==> src/rtl/alu_issue_ctrl_pkg.sv <==
// Shared definitions for the ALU issue controller: default sizes, FSM state
// encoding, carry-in select codes and the carry-in mux helper.
package alu_issue_ctrl_pkg;

    localparam int unsigned WIDTH_DEF = 8;
    localparam int unsigned NREG_DEF  = 4;

    typedef enum logic [1:0] {
        IDLE = 2'd0,
        EXEC = 2'd1,
        DONE = 2'd2
    } state_t;

    localparam logic [1:0] CIN_ZERO = 2'b00;
    localparam logic [1:0] CIN_ONE  = 2'b01;
    localparam logic [1:0] CIN_FLAG = 2'b10;

    // Carry-in source select; the unused code 2'b11 behaves as CIN_ZERO.
    function automatic logic cin_select(input logic [1:0] sel, input logic flag);
        case (sel)
            CIN_ONE:  return 1'b1;
            CIN_FLAG: return flag;
            default:  return 1'b0;
        endcase
    endfunction

endpackage

==> src/rtl/alu_issue_ctrl_regfile.sv <==
// Operand register file: NREG x WIDTH entries, async active-low reset,
// one write port and two combinational read ports.
//   clk, rst_n              clock / async reset
//   we, waddr, wdata        write port (arbitrated by the parent)
//   raddr_a/_b, rdata_a/b_c read ports (combinational)
module alu_regfile
    import alu_issue_ctrl_pkg::*;
#(
    parameter int unsigned WIDTH = WIDTH_DEF,
    parameter int unsigned NREG  = NREG_DEF,
    parameter int unsigned AW    = $clog2(NREG)
) (
    input  logic             clk,
    input  logic             rst_n,
    input  logic             we,
    input  logic [AW-1:0]    waddr,
    input  logic [WIDTH-1:0] wdata,
    input  logic [AW-1:0]    raddr_a,
    input  logic [AW-1:0]    raddr_b,
    output logic [WIDTH-1:0] rdata_a_c,
    output logic [WIDTH-1:0] rdata_b_c
);

    logic [WIDTH-1:0] mem [NREG];

    // Storage with single write port.
    always_ff @(posedge clk or negedge rst_n) begin
        if (!rst_n) begin
            mem <= '{default: '0};
        end else if (we) begin
            mem[waddr] <= wdata;
        end
    end

    assign rdata_a_c = mem[raddr_a];
    assign rdata_b_c = mem[raddr_b];

endmodule

==> src/rtl/alu_issue_ctrl.sv <==
// Sequential front end for an 8-bit combinational ALU. Accepts instructions
// over valid/ready, drives registered operands/select/carry-in to the ALU,
// captures D/C_out/z one cycle later, writes the result back and updates
// sticky carry/zero flags.
//   clk, rst_n                         clock / async active-low reset
//   in_valid/in_ready, in_op, in_rd,
//   in_rs1, in_rs2, in_cin_sel          instruction handshake and fields
//   ld_en, ld_addr, ld_data             direct register load (only when ready)
//   alu_a, alu_b, alu_s, alu_cin        registered ALU drive
//   alu_d, alu_cout, alu_z              ALU result inputs
//   res_valid, res_data, res_cout,
//   res_z                               captured result and one-cycle strobe
//   flag_c, flag_z                      flags of last completed instruction
//   busy                                high while executing
module alu_issue_ctrl
    import alu_issue_ctrl_pkg::*;
#(
    parameter int unsigned WIDTH = WIDTH_DEF,
    parameter int unsigned NREG  = NREG_DEF,
    parameter int unsigned AW    = $clog2(NREG)
) (
    input  logic             clk,
    input  logic             rst_n,
    input  logic             in_valid,
    output logic             in_ready,
    input  logic [3:0]       in_op,
    input  logic [AW-1:0]    in_rd,
    input  logic [AW-1:0]    in_rs1,
    input  logic [AW-1:0]    in_rs2,
    input  logic [1:0]       in_cin_sel,
    input  logic             ld_en,
    input  logic [AW-1:0]    ld_addr,
    input  logic [WIDTH-1:0] ld_data,
    output logic [WIDTH-1:0] alu_a,
    output logic [WIDTH-1:0] alu_b,
    output logic [3:0]       alu_s,
    output logic             alu_cin,
    input  logic [WIDTH-1:0] alu_d,
    input  logic             alu_cout,
    input  logic             alu_z,
    output logic             res_valid,
    output logic [WIDTH-1:0] res_data,
    output logic             res_cout,
    output logic             res_z,
    output logic             flag_c,
    output logic             flag_z,
    output logic             busy
);

    state_t           state;
    logic [AW-1:0]    rd_q;

    logic             accept_c;
    logic             ld_fire_c;
    logic             wb_c;
    logic             we_c;
    logic [AW-1:0]    waddr_c;
    logic [WIDTH-1:0] wdata_c;
    logic [WIDTH-1:0] rf_a_c;
    logic [WIDTH-1:0] rf_b_c;
    logic [WIDTH-1:0] opa_c;
    logic [WIDTH-1:0] opb_c;

    assign accept_c  = in_valid & in_ready;
    assign ld_fire_c = ld_en & in_ready;
    assign wb_c      = (state == EXEC);

    // Write-port arbitration: write-back only happens in EXEC, loads only
    // when ready (never in EXEC), so the two cannot collide.
    always_comb begin
        we_c    = ld_fire_c | wb_c;
        waddr_c = ld_addr;
        wdata_c = ld_data;
        if (wb_c) begin
            waddr_c = rd_q;
            wdata_c = alu_d;
        end
    end

    // Same-cycle load forwards into the operand being read.
    always_comb begin
        opa_c = rf_a_c;
        opb_c = rf_b_c;
        if (ld_fire_c && (ld_addr == in_rs1)) opa_c = ld_data;
        if (ld_fire_c && (ld_addr == in_rs2)) opb_c = ld_data;
    end

    alu_regfile #(
        .WIDTH (WIDTH),
        .NREG  (NREG),
        .AW    (AW)
    ) u_regfile (
        .clk       (clk),
        .rst_n     (rst_n),
        .we        (we_c),
        .waddr     (waddr_c),
        .wdata     (wdata_c),
        .raddr_a   (in_rs1),
        .raddr_b   (in_rs2),
        .rdata_a_c (rf_a_c),
        .rdata_b_c (rf_b_c)
    );

    // Issue FSM with registered ALU drive, result capture and status.
    always_ff @(posedge clk or negedge rst_n) begin
        if (!rst_n) begin
            state     <= IDLE;
            rd_q      <= '0;
            alu_a     <= '0;
            alu_b     <= '0;
            alu_s     <= '0;
            alu_cin   <= 1'b0;
            res_valid <= 1'b0;
            res_data  <= '0;
            res_cout  <= 1'b0;
            res_z     <= 1'b0;
            flag_c    <= 1'b0;
            flag_z    <= 1'b0;
            in_ready  <= 1'b1;
            busy      <= 1'b0;
        end else begin
            res_valid <= 1'b0;
            case (state)
                IDLE, DONE: begin
                    if (accept_c) begin
                        alu_a    <= opa_c;
                        alu_b    <= opb_c;
                        alu_s    <= in_op;
                        alu_cin  <= cin_select(in_cin_sel, flag_c);
                        rd_q     <= in_rd;
                        state    <= EXEC;
                        in_ready <= 1'b0;
                        busy     <= 1'b1;
                    end else begin
                        state <= IDLE;
                    end
                end
                EXEC: begin
                    res_data  <= alu_d;
                    res_cout  <= alu_cout;
                    res_z     <= alu_z;
                    flag_c    <= alu_cout;
                    flag_z    <= alu_z;
                    res_valid <= 1'b1;
                    state     <= DONE;
                    in_ready  <= 1'b1;
                    busy      <= 1'b0;
                end
                default: begin
                    state    <= IDLE;
                    in_ready <= 1'b1;
                    busy     <= 1'b0;
                end
            endcase
        end
    end

endmodule

==> config.mk <==
export PLATFORM = asap7
export DESIGN_NAME = alu_issue_ctrl
export DESIGN_NICKNAME = d
export VERILOG_FILES = /design/src/rtl/alu_issue_ctrl_pkg.sv /design/src/rtl/alu_issue_ctrl_regfile.sv /design/src/rtl/alu_issue_ctrl.sv
export SDC_FILE = /design/constraint.sdc
export NUM_CORES = 1
export LEC_CHECK = 0
export BUFFER_PORTS_ARGS = -buffer_cell BUFx2_ASAP7_75t_R
export CORE_ASPECT_RATIO = 0.5
export CORE_MARGIN = 1
export CORE_UTILIZATION = 57
export CORNER = WC
export DETAILED_ROUTE_END_ITERATION = 10
export GPL_ROUTABILITY_DRIVEN = 0
export GPL_TIMING_DRIVEN = 0
export HOLD_SLACK_MARGIN = 8.0
export PLACE_DENSITY = 0.82
export RECOVER_POWER = 25
export SYNTH_ARGS = -nofsm -noshare
export SYNTH_HDL_FRONTEND = slang
export SYNTH_SLANG_ARGS = --single-unit
==> constraint.sdc <==
# times in ps, capacitances in fF
create_clock -name clk -period 440 [get_ports clk]
set_input_delay 0 -clock clk [delete_from_list [all_inputs] [get_ports clk]]
set_output_delay 0 -clock clk [all_outputs]
set_load 10 [all_outputs]
[Word level (Yosys, flattened, before mapping)]
Index checks and enable logic that the tools add are counted.
Cells by class
  magnitude comparators: 4
  equality and inequality tests: 7
  muxes and demuxes: 21
  bitwise operators: 6
  reduce and logical (&&, ||, !) cells: 6
Operators by type and width (count)
  two-way mux 8 bit: 8
  binary-select mux 8 bit (select 2 bit): 2
  bitwise mux 32 bit: 1
  demux 8 bit (select 2 bit): 1
  >= comparator 3 bit (second input constant): 3
  NOT 2 -> 3 bit: 3
  two-way mux 1 bit: 6
  equality test 2 x 1 -> 1 bit (second input constant): 2
  equality test 2 bit: 2
  equality test 2 bit (second input constant): 2
  case mux 2 bit (2 select lines): 1
  logical AND 1 bit: 3
  less-than comparator 3 x 1 -> 1 bit (second input constant): 1
  bitwise AND 1 bit: 2
  zero test 2 bit: 1
  two-way mux 2 bit: 1
  != test 2 bit (second input constant): 1
  case mux 1 bit (2 select lines): 1
  AND reduction 2 bit: 1
  OR reduction 2 bit: 1
  OR 1 bit: 1
Word-level totals
  bits in registers: 70
  output and inout port bits: 36

[Logic depth before layout (Yosys ltp)]
Gate-level depths: netlist of run 1.
  word-level depth: 8
  depth in mapped cells: 7
  gate-level depth less buffers: 5

[Modules after synthesis]
Synthesis of run 1 repeated with hierarchy kept, for this count alone.
Second synthesis, totals
  cells, all modules: 454
  area, all modules: 58.714 um^2
By module, submodules not included
  alu_regfile: times used 1, cells an instance 234, area an instance 29.364 um^2
  alu_issue_ctrl: times used 1, cells an instance 220, area an instance 29.350 um^2

[Worst setup path before layout of run 1]
OpenSTA, ideal clock, no wires.
  path kind: register -> register
  start: register, netlist name res_valid
  end: register u_regfile.mem[22] (netlist bit)
  arrival time: 414.7 ps
  setup slack: -12.6 ps
  stages on the path, launching flop included: 8
  period minus slack after synthesis: 452.6 ps
  cell sequence: DFFASRHQNx1 > INVx1 > OA211x2 > AO32x1 > BUFx6f > BUFx6f > AND3x1 > AOI21x1
RTL lines
  end signal, assigned by index: line alu_issue_ctrl_regfile.sv:31  | mem[waddr] <= wdata;
  end, declared: line alu_issue_ctrl_regfile.sv:24  | logic [WIDTH-1:0] mem [NREG];

[Worst setup path in the final report of run 1]
  start: register state[0]
  end: register alu_cin
Between the ends
  longest elaborated chain between the ends: 3
RTL lines
  start, declared: line alu_issue_ctrl.sv:50  | state_t state;
  start signal, assigned: line alu_issue_ctrl.sv:107  | state <= IDLE;
  start signal, assigned: line alu_issue_ctrl.sv:131  | state <= EXEC;
  start signal, assigned: line alu_issue_ctrl.sv:135  | state <= IDLE;
  equality test 2 bit / zero test 2 bit (equally long branches): line alu_issue_ctrl.sv:123  | case (state)
  OR reduction 2 bit (*): line alu_issue_ctrl.sv:123
  AND reduction 2 bit (no source line) (*)
  end signal, assigned: line alu_issue_ctrl.sv:129  | alu_cin <= cin_select(in_cin_sel, flag_c);
  end, declared: line alu_issue_ctrl.sv:37  | output logic alu_cin,
Every way passes the cells marked *; elsewhere a longest branch is shown, timed or not.
A chain may end at the register's enable or synchronous reset.

==> flow_summary.yaml, run 1 <==
yosys:
  synth_xor_xnor_area_share: 0.0117
  synth_comb_area_leader: "compound AO/OA/AOI/OAI gates"
  yosysWarnings: 1
  ys_ff_latch: 69
  syn_area_sq_um: 57.2
  avgSynthCellArea_sq_um: 0.141
  yosysTopAreaCell: "DFFASRHQNx1"
  synthTopCellsByArea: "DFFASRHQNx1, AOI21x1, OA211x2"
  synth-adder-area-share: 0
  synth_compound_area_frac: 0.286
  synth_cell_types: 23
  yosysSeqAreaShare: 0.457
  synth_top_area_frac: 0.457
  synthSimpleGateAreaFrac: 0.142
  synthCells: 407
die:
  io_pins: 72
  chipWidth_microns: 16.2
  initial_core_util: 0.602
  rows: 25
  die_y_microns: 9.09
  placeableCoreArea_sq_um: 95.1
  die_area_sq_um: 147
power_and_ir_drop:
  p_leak_nw: 737
  p_int_uw: 441
  clkPwrFrac: 0.121
  p_comb_frac: 0.495
  swShare: 0.448
  peakVddDrop_v: 0.00394
  seqPwrFrac: 0.385
  switching_power_uw: 358
  p_per_area_mw_per_mm2: 10800
detailed_routing:
  dr.pass1.iters: 6
  dr.first_iter.drc_count: 135
  drc: 0
  routedWlPerCell_microns: 2.15
  drtAntennaViolNets: 0
  vias: 4853
  drt-vias-per-instance: 7.12
  routed_wl_microns: 1460
layout:
  area_growth_pct: 29.1
  layout.area.seq_sq_um: 26.2
  stdcell_area_sq_um: 73.9
  multi_input_area_sq_um: 25.2
  final_common_cell: "BUFx2"
  fin_nets: 665
  fillCellCount: 454
  final_cells: 682
  diodes: 0
  final_cell_mix: "BUFx2, DFFASRHQNx1, TIEHIx1"
  drive_gt1_frac: 0.399
critical_path:
  crit_type: "register to register"
  endpoint_kind: "register"
  cp_max_fo: 8
  required_ps: 502
  arrival_ps: 493
  reg2reg_depth: 8
  start_kind: "register"
hold_path:
  holdPathStages: 5
  worstHoldPathType: "primary input to register"
timing:
  tightest_slew_ps: 191
  fmax_mhz: 2320
  setup_tns_ps: 0
  max_slew_margin: 0.403
  final_hold_viol_count: 0
  final-setup-viol-count: 0
  slew_viol_final: 0
  post-route-min-period_ps: 430
  fin_worst_skew_ps: 5.66
  rsz0062_at_grt: "false"
  period_share: 0.978
placement:
  port_buffers: 69
  dpl_cell_area_sq_um: 67.2
  dp_hpwl_microns: 1040
  place_inst: 596
run_status:
  outcome: "finished, final reports clean"
cts:
  cts.clk_slew.worst_paths_ps: 33
  cts_tree: "done"
  insertion_delay_ps: 89
  h-tree-depth: 3
  root_buffer: "BUFx4"
  numCtsBuffers: 9
  clock-sinks: 69
  clockBufferDepth: 2
grt:
  overflow: 0
  grt_start_max_net_pins: 28
  grt_pass1_vias: 4302
  grt_pass1_wl_microns: 2270
  gr-usage-all-layers: 0.126
run:
  cap_violations: 0
## critical path, stage by stage, from the launching register on
cell,delay (ps)
DFFASRHQNx1,109
INVx2,38
OR3x1,33
BUFx2,46
INVx2,30
OA211x2,60
BUFx2,33
AOI21x1,19
BUFx2,33
## area by class of cell
cell class / count / area share
clock buffer: 13 / 0.0205
buffer: 28 / 0.0377
clock inverter: 1 / 0.000987
multi-input combinational: 239 / 0.341
tie: 69 / 0.0409
inverter: 70 / 0.0422
sequential: 69 / 0.354
tap: 50 / 0.0197
timing repair buffer: 143 / 0.143
## worst paths after layout
check	startpoint	slack [ps]	end
max	state[0]	10	alu_cin
min	alu_cout	12	flag_c
max reg2reg	state[0]	10	alu_cin
min reg2reg	alu_a[5]	83	alu_a[5]
max in group asynchronous	rst_n	230	in_ready
min in group asynchronous	rst_n	32	u_regfile.mem[8]
## through the flow
stage / power, mW / utilization / hold WS (ps) / setup slack (ps)
finish: 0.800 / 0.776 / 12.4 / 9.58
global route: 0.820 / 0.776 / 9.91 / 1.69
CTS: 0.795 / 0.778 / 8.31 / 5.80
detailed placement: 0.691 / 0.707 / 26.0 / 12.9
global placement: 0.684 / 0.701 / 43.1 / 15.0
floorplan: 0.609 / - / -42.8 / 18.6
## registers in the layout, indices dropped and copies added (netlist names), 2 cells and up
signal,cells
alu_b,8
rd_q,2
alu_a,8
u_regfile.mem,32
alu_s,4
res_data,8
## power groups by stage
stage | clock, mW | combinational (mW) | sequential (mW)
6_report | 0.0964 | 0.396 | 0.308
5_1_grt | 0.101 | 0.408 | 0.311
4_1_cts | 0.0965 | 0.393 | 0.306
3_5_place_dp | 0 | 0.381 | 0.310
3_3_place_gp | 0 | 0.376 | 0.308
2_1_floorplan | 0 | 0.309 | 0.300
## synth_stat cells
master and n:
INVx1 68, INVx2 2, BUFx3 4, DFFASRHQNx1 69, OA211x2 34, TIEHIx1 1
OAI21x1 16, OR3x1 2, BUFx2 15, OR4x1 2, XOR2x2 2, AND2x2 21
XOR2x1 2, BUFx6f 9, NAND2x2 4, OA21x2 1, OR2x2 1, OAI22x1 16
AO21x1 34, AND3x1 43, AOI21x1 42, AO32x1 2, NAND2x1 17
## per-layer routing
layer	global-route usage	part of all wire	routed length [microns]
M2	0.299	0.34	493
M3	0.245	0.47	682
M4	0.0349	0.15	221
M5	0.0391	0.044	65
M6	0	0.0014	2
M7	0	0	0
## timing repair
item                       CTS  global route
hold buffers                71             0
setup endpoints to repair    0            15
hold endpoints to repair   100             0
setup buffers                0             1
resized for setup            0             2
## cell families (layout without fill, tap and decap cells)
kind of cell | after synthesis | in the layout
buffers and inverters | 98 | 255
other | 1 | 69
flip-flops | 69 | 69
AO/OA/AOI/OAI | 145 | 145
XOR/XNOR | 4 | 4
AND/OR/NAND/NOR | 90 | 90
(Power assumes the default switching activity.)
==> run 2, diff against run 1 <==
--- a/config.mk
+++ b/config.mk
@@ -16,6 +16,7 @@
 export HOLD_SLACK_MARGIN = 8.0
 export PLACE_DENSITY = 0.82
 export RECOVER_POWER = 25
+export REMOVE_ABC_BUFFERS = 1
 export SYNTH_ARGS = -nofsm -noshare
 export SYNTH_HDL_FRONTEND = slang
 export SYNTH_SLANG_ARGS = --single-unit
==> flow_summary.yaml, run 2 (synthesis gave the netlist of run 1 again) <==
power_and_ir_drop:
  p_int_uw: 447
  seqPwrFrac: 0.378
  power.total_uw: 805
  switching_power_uw: 357
  p_leak_nw: 738
  p_comb_frac: 0.487
  peakVddDrop_v: 0.00375
  swShare: 0.443
  clkPwrFrac: 0.135
  p_per_area_mw_per_mm2: 10800
timing:
  fmax_mhz: 2340
  tightest_slew_ps: 194
  post-route-worst-setup-slack_ps: 12.5
  fin_worst_skew_ps: 6.04
  max_slew_margin: 0.395
  period_share: 0.972
  rsz0062_at_grt: "false"
  slew_viol_final: 0
  post-route-min-period_ps: 427
  setup_tns_ps: 0
  final-setup-viol-count: 0
  final_hold_viol_count: 0
layout:
  largest_register_ffs: 32
  diodes: 0
  final_cell_mix: "BUFx2, DFFASRHQNx1, TIEHIx1"
  area_growth_pct: 29.6
  drive_gt1_frac: 0.403
  fin_util: 0.780
  regMostFlops: "u_regfile.mem"
  fillCellCount: 401
  final_cells: 680
  final_common_cell: "BUFx2"
  fin_nets: 661
detailed_routing:
  drt-vias-per-instance: 6.98
  dr.pass1.iters: 4
  drtAntennaViolNets: 0
  routedWlPerCell_microns: 2.06
  dr.first_iter.drc_count: 91
  routed_wl_microns: 1400
  drc: 0
  vias: 4743
die:
  initial_core_util: 0.602
  die_y_microns: 9.09
  io_pins: 72
  placeableCoreArea_sq_um: 95.1
  chipWidth_microns: 16.2
  rows: 25
  die_area_sq_um: 147
critical_path:
  crit_type: "register to register"
  r2r-start: "state[0]"
  cp_max_fo: 17
  arrival_ps: 489
  required_ps: 501
  endpoint_kind: "register"
  start_kind: "register"
  cp-startpoint: "state[0]"
cts:
  cts.clk_slew.worst_paths_ps: 34
  root_buffer: "BUFx4"
  clockBufferDepth: 2
  insertion_delay_ps: 93
  h-tree-depth: 3
  cts_tree: "done"
  clock-sinks: 69
  numCtsBuffers: 9
placement:
  place_inst: 571
  post-place-ws_ps: -201
  port_buffers: 71
  dp_hpwl_microns: 876
hold_path:
  min-delay-start: "alu_d[5]"
  worstHoldPathType: "primary input to register"
grt:
  grt_start_max_net_pins: 30
  grt_pass1_wl_microns: 2150
  grt_pass1_vias: 4241
  overflow: 0
  gr-usage-all-layers: 0.119
run:
  cap_violations: 0
run_status:
  outcome: "finished, final reports clean"
## run 2: cell types whose count changed in the layout (fill, tap and decap cells not counted), moves of 2 or more
| cell | previous run | this run |
|---|---|---|
| AO32x2 | 0 | 2 |
| AO32x1 | 2 | 0 |
| INVx2 | 4 | 1 |
| OR4x1 | 2 | 0 |
| OR4x2 | 0 | 2 |
| BUFx16f | 0 | 2 |
| BUFx6f | 9 | 6 |
| BUFx2 | 158 | 155 |
| INVx3 | 1 | 3 |
## run 2: power groups by stage
stage,Combinational (mW),Clock [mW],Sequential [mW]
6_report,0.392,0.108,0.304
3_3_place_gp,0.365,0,0.306
3_5_place_dp,0.370,0,0.307
4_1_cts,0.387,0.108,0.303
2_1_floorplan,0.299,0,0.300
5_1_grt,0.404,0.113,0.308
## run 2: critical path, cell delays in order, from the launching register on
cell	delay [ps]
DFFASRHQNx1	115
INVx3	54
AND3x1	73
AOI21x1	27
BUFx6f	43
BUFx6f	33
AND3x1	28
AOI21x1	20
## run 2: layer usage
| metal | part of all wire | wire length [microns] | up-vias | GRT usage |
|---|---|---|---|---|
| M4 | 0.15 | 207 | 57 | 0.0413 |
| M2 | 0.33 | 467 | 2521 | 0.271 |
| M7 | 0 | 0 | - | 0 |
| M3 | 0.48 | 674 | 424 | 0.234 |
| M1 | - | - | 1741 | - |
| M5 | 0.036 | 51 | 0 | 0.0364 |
| M6 | 0 | 0 | 0 | 0 |
## run 2: per-stage QoR
stage / cell area [sq um] / hold slack (ps)
floorplan: 57.4 / -42.8
global placement: 64.1 / 44.0
detailed placement: 65.1 / 10.1
CTS: 73.9 / 11.0
global route: 74.2 / 10.3
finish: 74.2 / 13.0
## run 2: timing repair
item                                   in CTS  in global routing
setup endpoints to repair                  58                 35
setup buffers                               7                  6
endpoints found under the hold margin     131                  0
cloned                                      3                  0
pin swaps                                   3                  3
hold buffers                               77                  0
gates resized for setup                     9                  3
## run 2: layout make-up
class                           instances  area [sq um]  share of cell area
Sequential cell                        69          26.2               0.353
Clock buffer                           14          1.72              0.0232
Tie cell                               69          3.02              0.0407
Timing Repair Buffer                  164          12.9               0.174
Multi-Input combinational cell        241          25.5               0.344
Clock inverter                          2         0.160             0.00216
Timing Repair inverter                  1        0.0729            0.000983
Tap cell                               50          1.46              0.0197
Inverter                               70          3.16              0.0427
## run 2: worst paths after layout
kind                            slack, ps           endpoint  cells past startpoint
min in group asynchronous              29  u_regfile.mem[17]                      6
worst min register to register         82  u_regfile.mem[20]                      1
worst max register to register         13  u_regfile.mem[30]                      7
max in group asynchronous             151           in_ready                      8
worst min-delay path                   13        res_data[5]                      5
worst max-delay path                   13  u_regfile.mem[30]                      7
==> run 3, diff against run 2 <==
--- a/config.mk
+++ b/config.mk
@@ -12,7 +12,6 @@
 export CORNER = WC
 export DETAILED_ROUTE_END_ITERATION = 10
 export GPL_ROUTABILITY_DRIVEN = 0
-export GPL_TIMING_DRIVEN = 0
 export HOLD_SLACK_MARGIN = 8.0
 export PLACE_DENSITY = 0.82
 export RECOVER_POWER = 25
==> flow_summary.yaml, run 3 (synthesis gave the netlist of run 1 again) <==
run_status:
  violations: "setup timing"
  outcome: "complete, but fails checks"
timing:
  max_slew_margin: 0.0555
  fin_worst_skew_ps: 6.10
  final_hold_viol_count: 0
  fmax_mhz: 2270
  post-route-worst-setup-slack_ps: -0.456
  tightest_slew_ps: 302
  final-setup-viol-count: 1
  post-route-min-period_ps: 440
  setup_tns_ps: -0.456
  period_share: 1.00
  slew_viol_final: 0
cts:
  clockBufferDepth: 2
  insertion_delay_ps: 91
  h-tree-depth: 3
  numCtsBuffers: 9
  clock-sinks: 69
  cts_tree: "done"
  cts.clk_slew.worst_paths_ps: 35
  root_buffer: "BUFx4"
detailed_routing:
  routedWlPerCell_microns: 1.97
  drc: 0
  dr.first_iter.drc_count: 101
  drt-vias-per-instance: 6.98
  vias: 4817
  routed_wl_microns: 1360
  drtAntennaViolNets: 0
  dr.pass1.iters: 4
power_and_ir_drop:
  swShare: 0.454
  switching_power_uw: 360
  p_comb_frac: 0.496
  seqPwrFrac: 0.385
  peakVddDrop_v: 0.00415
  p_leak_nw: 728
  clkPwrFrac: 0.119
  p_int_uw: 432
  p_per_area_mw_per_mm2: 10700
critical_path:
  start_kind: "register"
  required_ps: 503
  arrival_ps: 504
  crit_type: "register to register"
  cp_max_fo: 16
  endpoint_kind: "register"
die:
  initial_core_util: 0.602
  placeableCoreArea_sq_um: 95.1
  chipWidth_microns: 16.2
  io_pins: 72
  die_area_sq_um: 147
  die_y_microns: 9.09
  rows: 25
layout:
  diodes: 0
  final_cell_mix: "BUFx2, DFFASRHQNx1, TIEHIx1"
  regMostFlops: "u_regfile.mem"
  fin_util: 0.775
  drive_gt1_frac: 0.405
  area_growth_pct: 28.9
  largest_register_ffs: 32
  fin_nets: 671
  final_common_cell: "BUFx2"
grt:
  grt_pass1_vias: 4207
  grt_start_max_net_pins: 43
  gr-usage-all-layers: 0.113
  overflow: 0
  grt_pass1_wl_microns: 2060
placement:
  port_buffers: 71
  dp_hpwl_microns: 918
run:
  cap_violations: 0
hold_path:
  worstHoldPathType: "primary input to register"
## run 3: worst paths after layout
check | to | cells after the start | from | slack [ps]
worst max-delay path | alu_a[7] | 8 | in_ready | -0.5
worst max register to register | alu_a[7] | 8 | in_ready | -0.5
worst min-delay path | alu_s[0] | 5 | in_op[0] | 12
min in group asynchronous | u_regfile.mem[16] | 6 | rst_n | 49
max in group asynchronous | in_ready | 6 | rst_n | 221
worst min register to register | alu_b[3] | 1 | alu_b[3] | 83
## run 3: power by group through the flow
stage / Clock [mW] / Combinational, mW / Sequential [mW]
2_1_floorplan: 0 / 0.299 / 0.300
3_3_place_gp: 0 / 0.369 / 0.306
3_5_place_dp: 0 / 0.372 / 0.308
4_1_cts: 0.0950 / 0.387 / 0.303
5_1_grt: 0.0992 / 0.406 / 0.308
6_report: 0.0945 / 0.393 / 0.305
## run 3: repair_timing
action | 4_1_cts | 5_1_grt
setup endpoints to repair | 0 | 10
hold buffers | 82 | 0
setup buffers | 0 | 4
endpoints found under the hold margin | 108 | 0
## run 3: per-stage QoR
stage,std cells,total power [mW],hold slack [ps],area (sq um),worst slack [ps]
after floorplan,447,0.599,-42.8,57.4,-113
after global placement,588,0.675,40.4,65.8,35.8
after detailed placement,588,0.680,41.1,65.8,24.9
after CTS,686,0.785,10.0,73.4,7.02
after global routing,690,0.813,8.34,73.7,-5.83
final,690,0.792,12.3,73.7,-0.456
## run 3: final cells by class
class	count	area, sq um
Multi-Input combinational cell	239	25.2
Clock buffer	11	1.17
Sequential cell	69	26.2
Fill cell	413	21.4
Tie cell	69	3.02
Tap cell	50	1.46
Timing Repair Buffer	177	13.2
Inverter	70	3.11
Clock inverter	5	0.423
## run 3: per-layer routing
metal	routed length, microns	vias up	global-route usage
M1	-	1756	-
M2	467	2569	0.272
M3	628	440	0.212
M4	213	52	0.0330
M5	50	0	0.0340
M6	0	0	0
M7	0	-	0
## run 3: worst max-delay path: stages, from the launching register on
cell and delay [ps]:
DFFASRHQNx1 102, BUFx2 46, OR3x1 55, INVx2 38, BUFx10 55, OAI21x1 22
BUFx2 33, OAI22x1 22, BUFx2 33
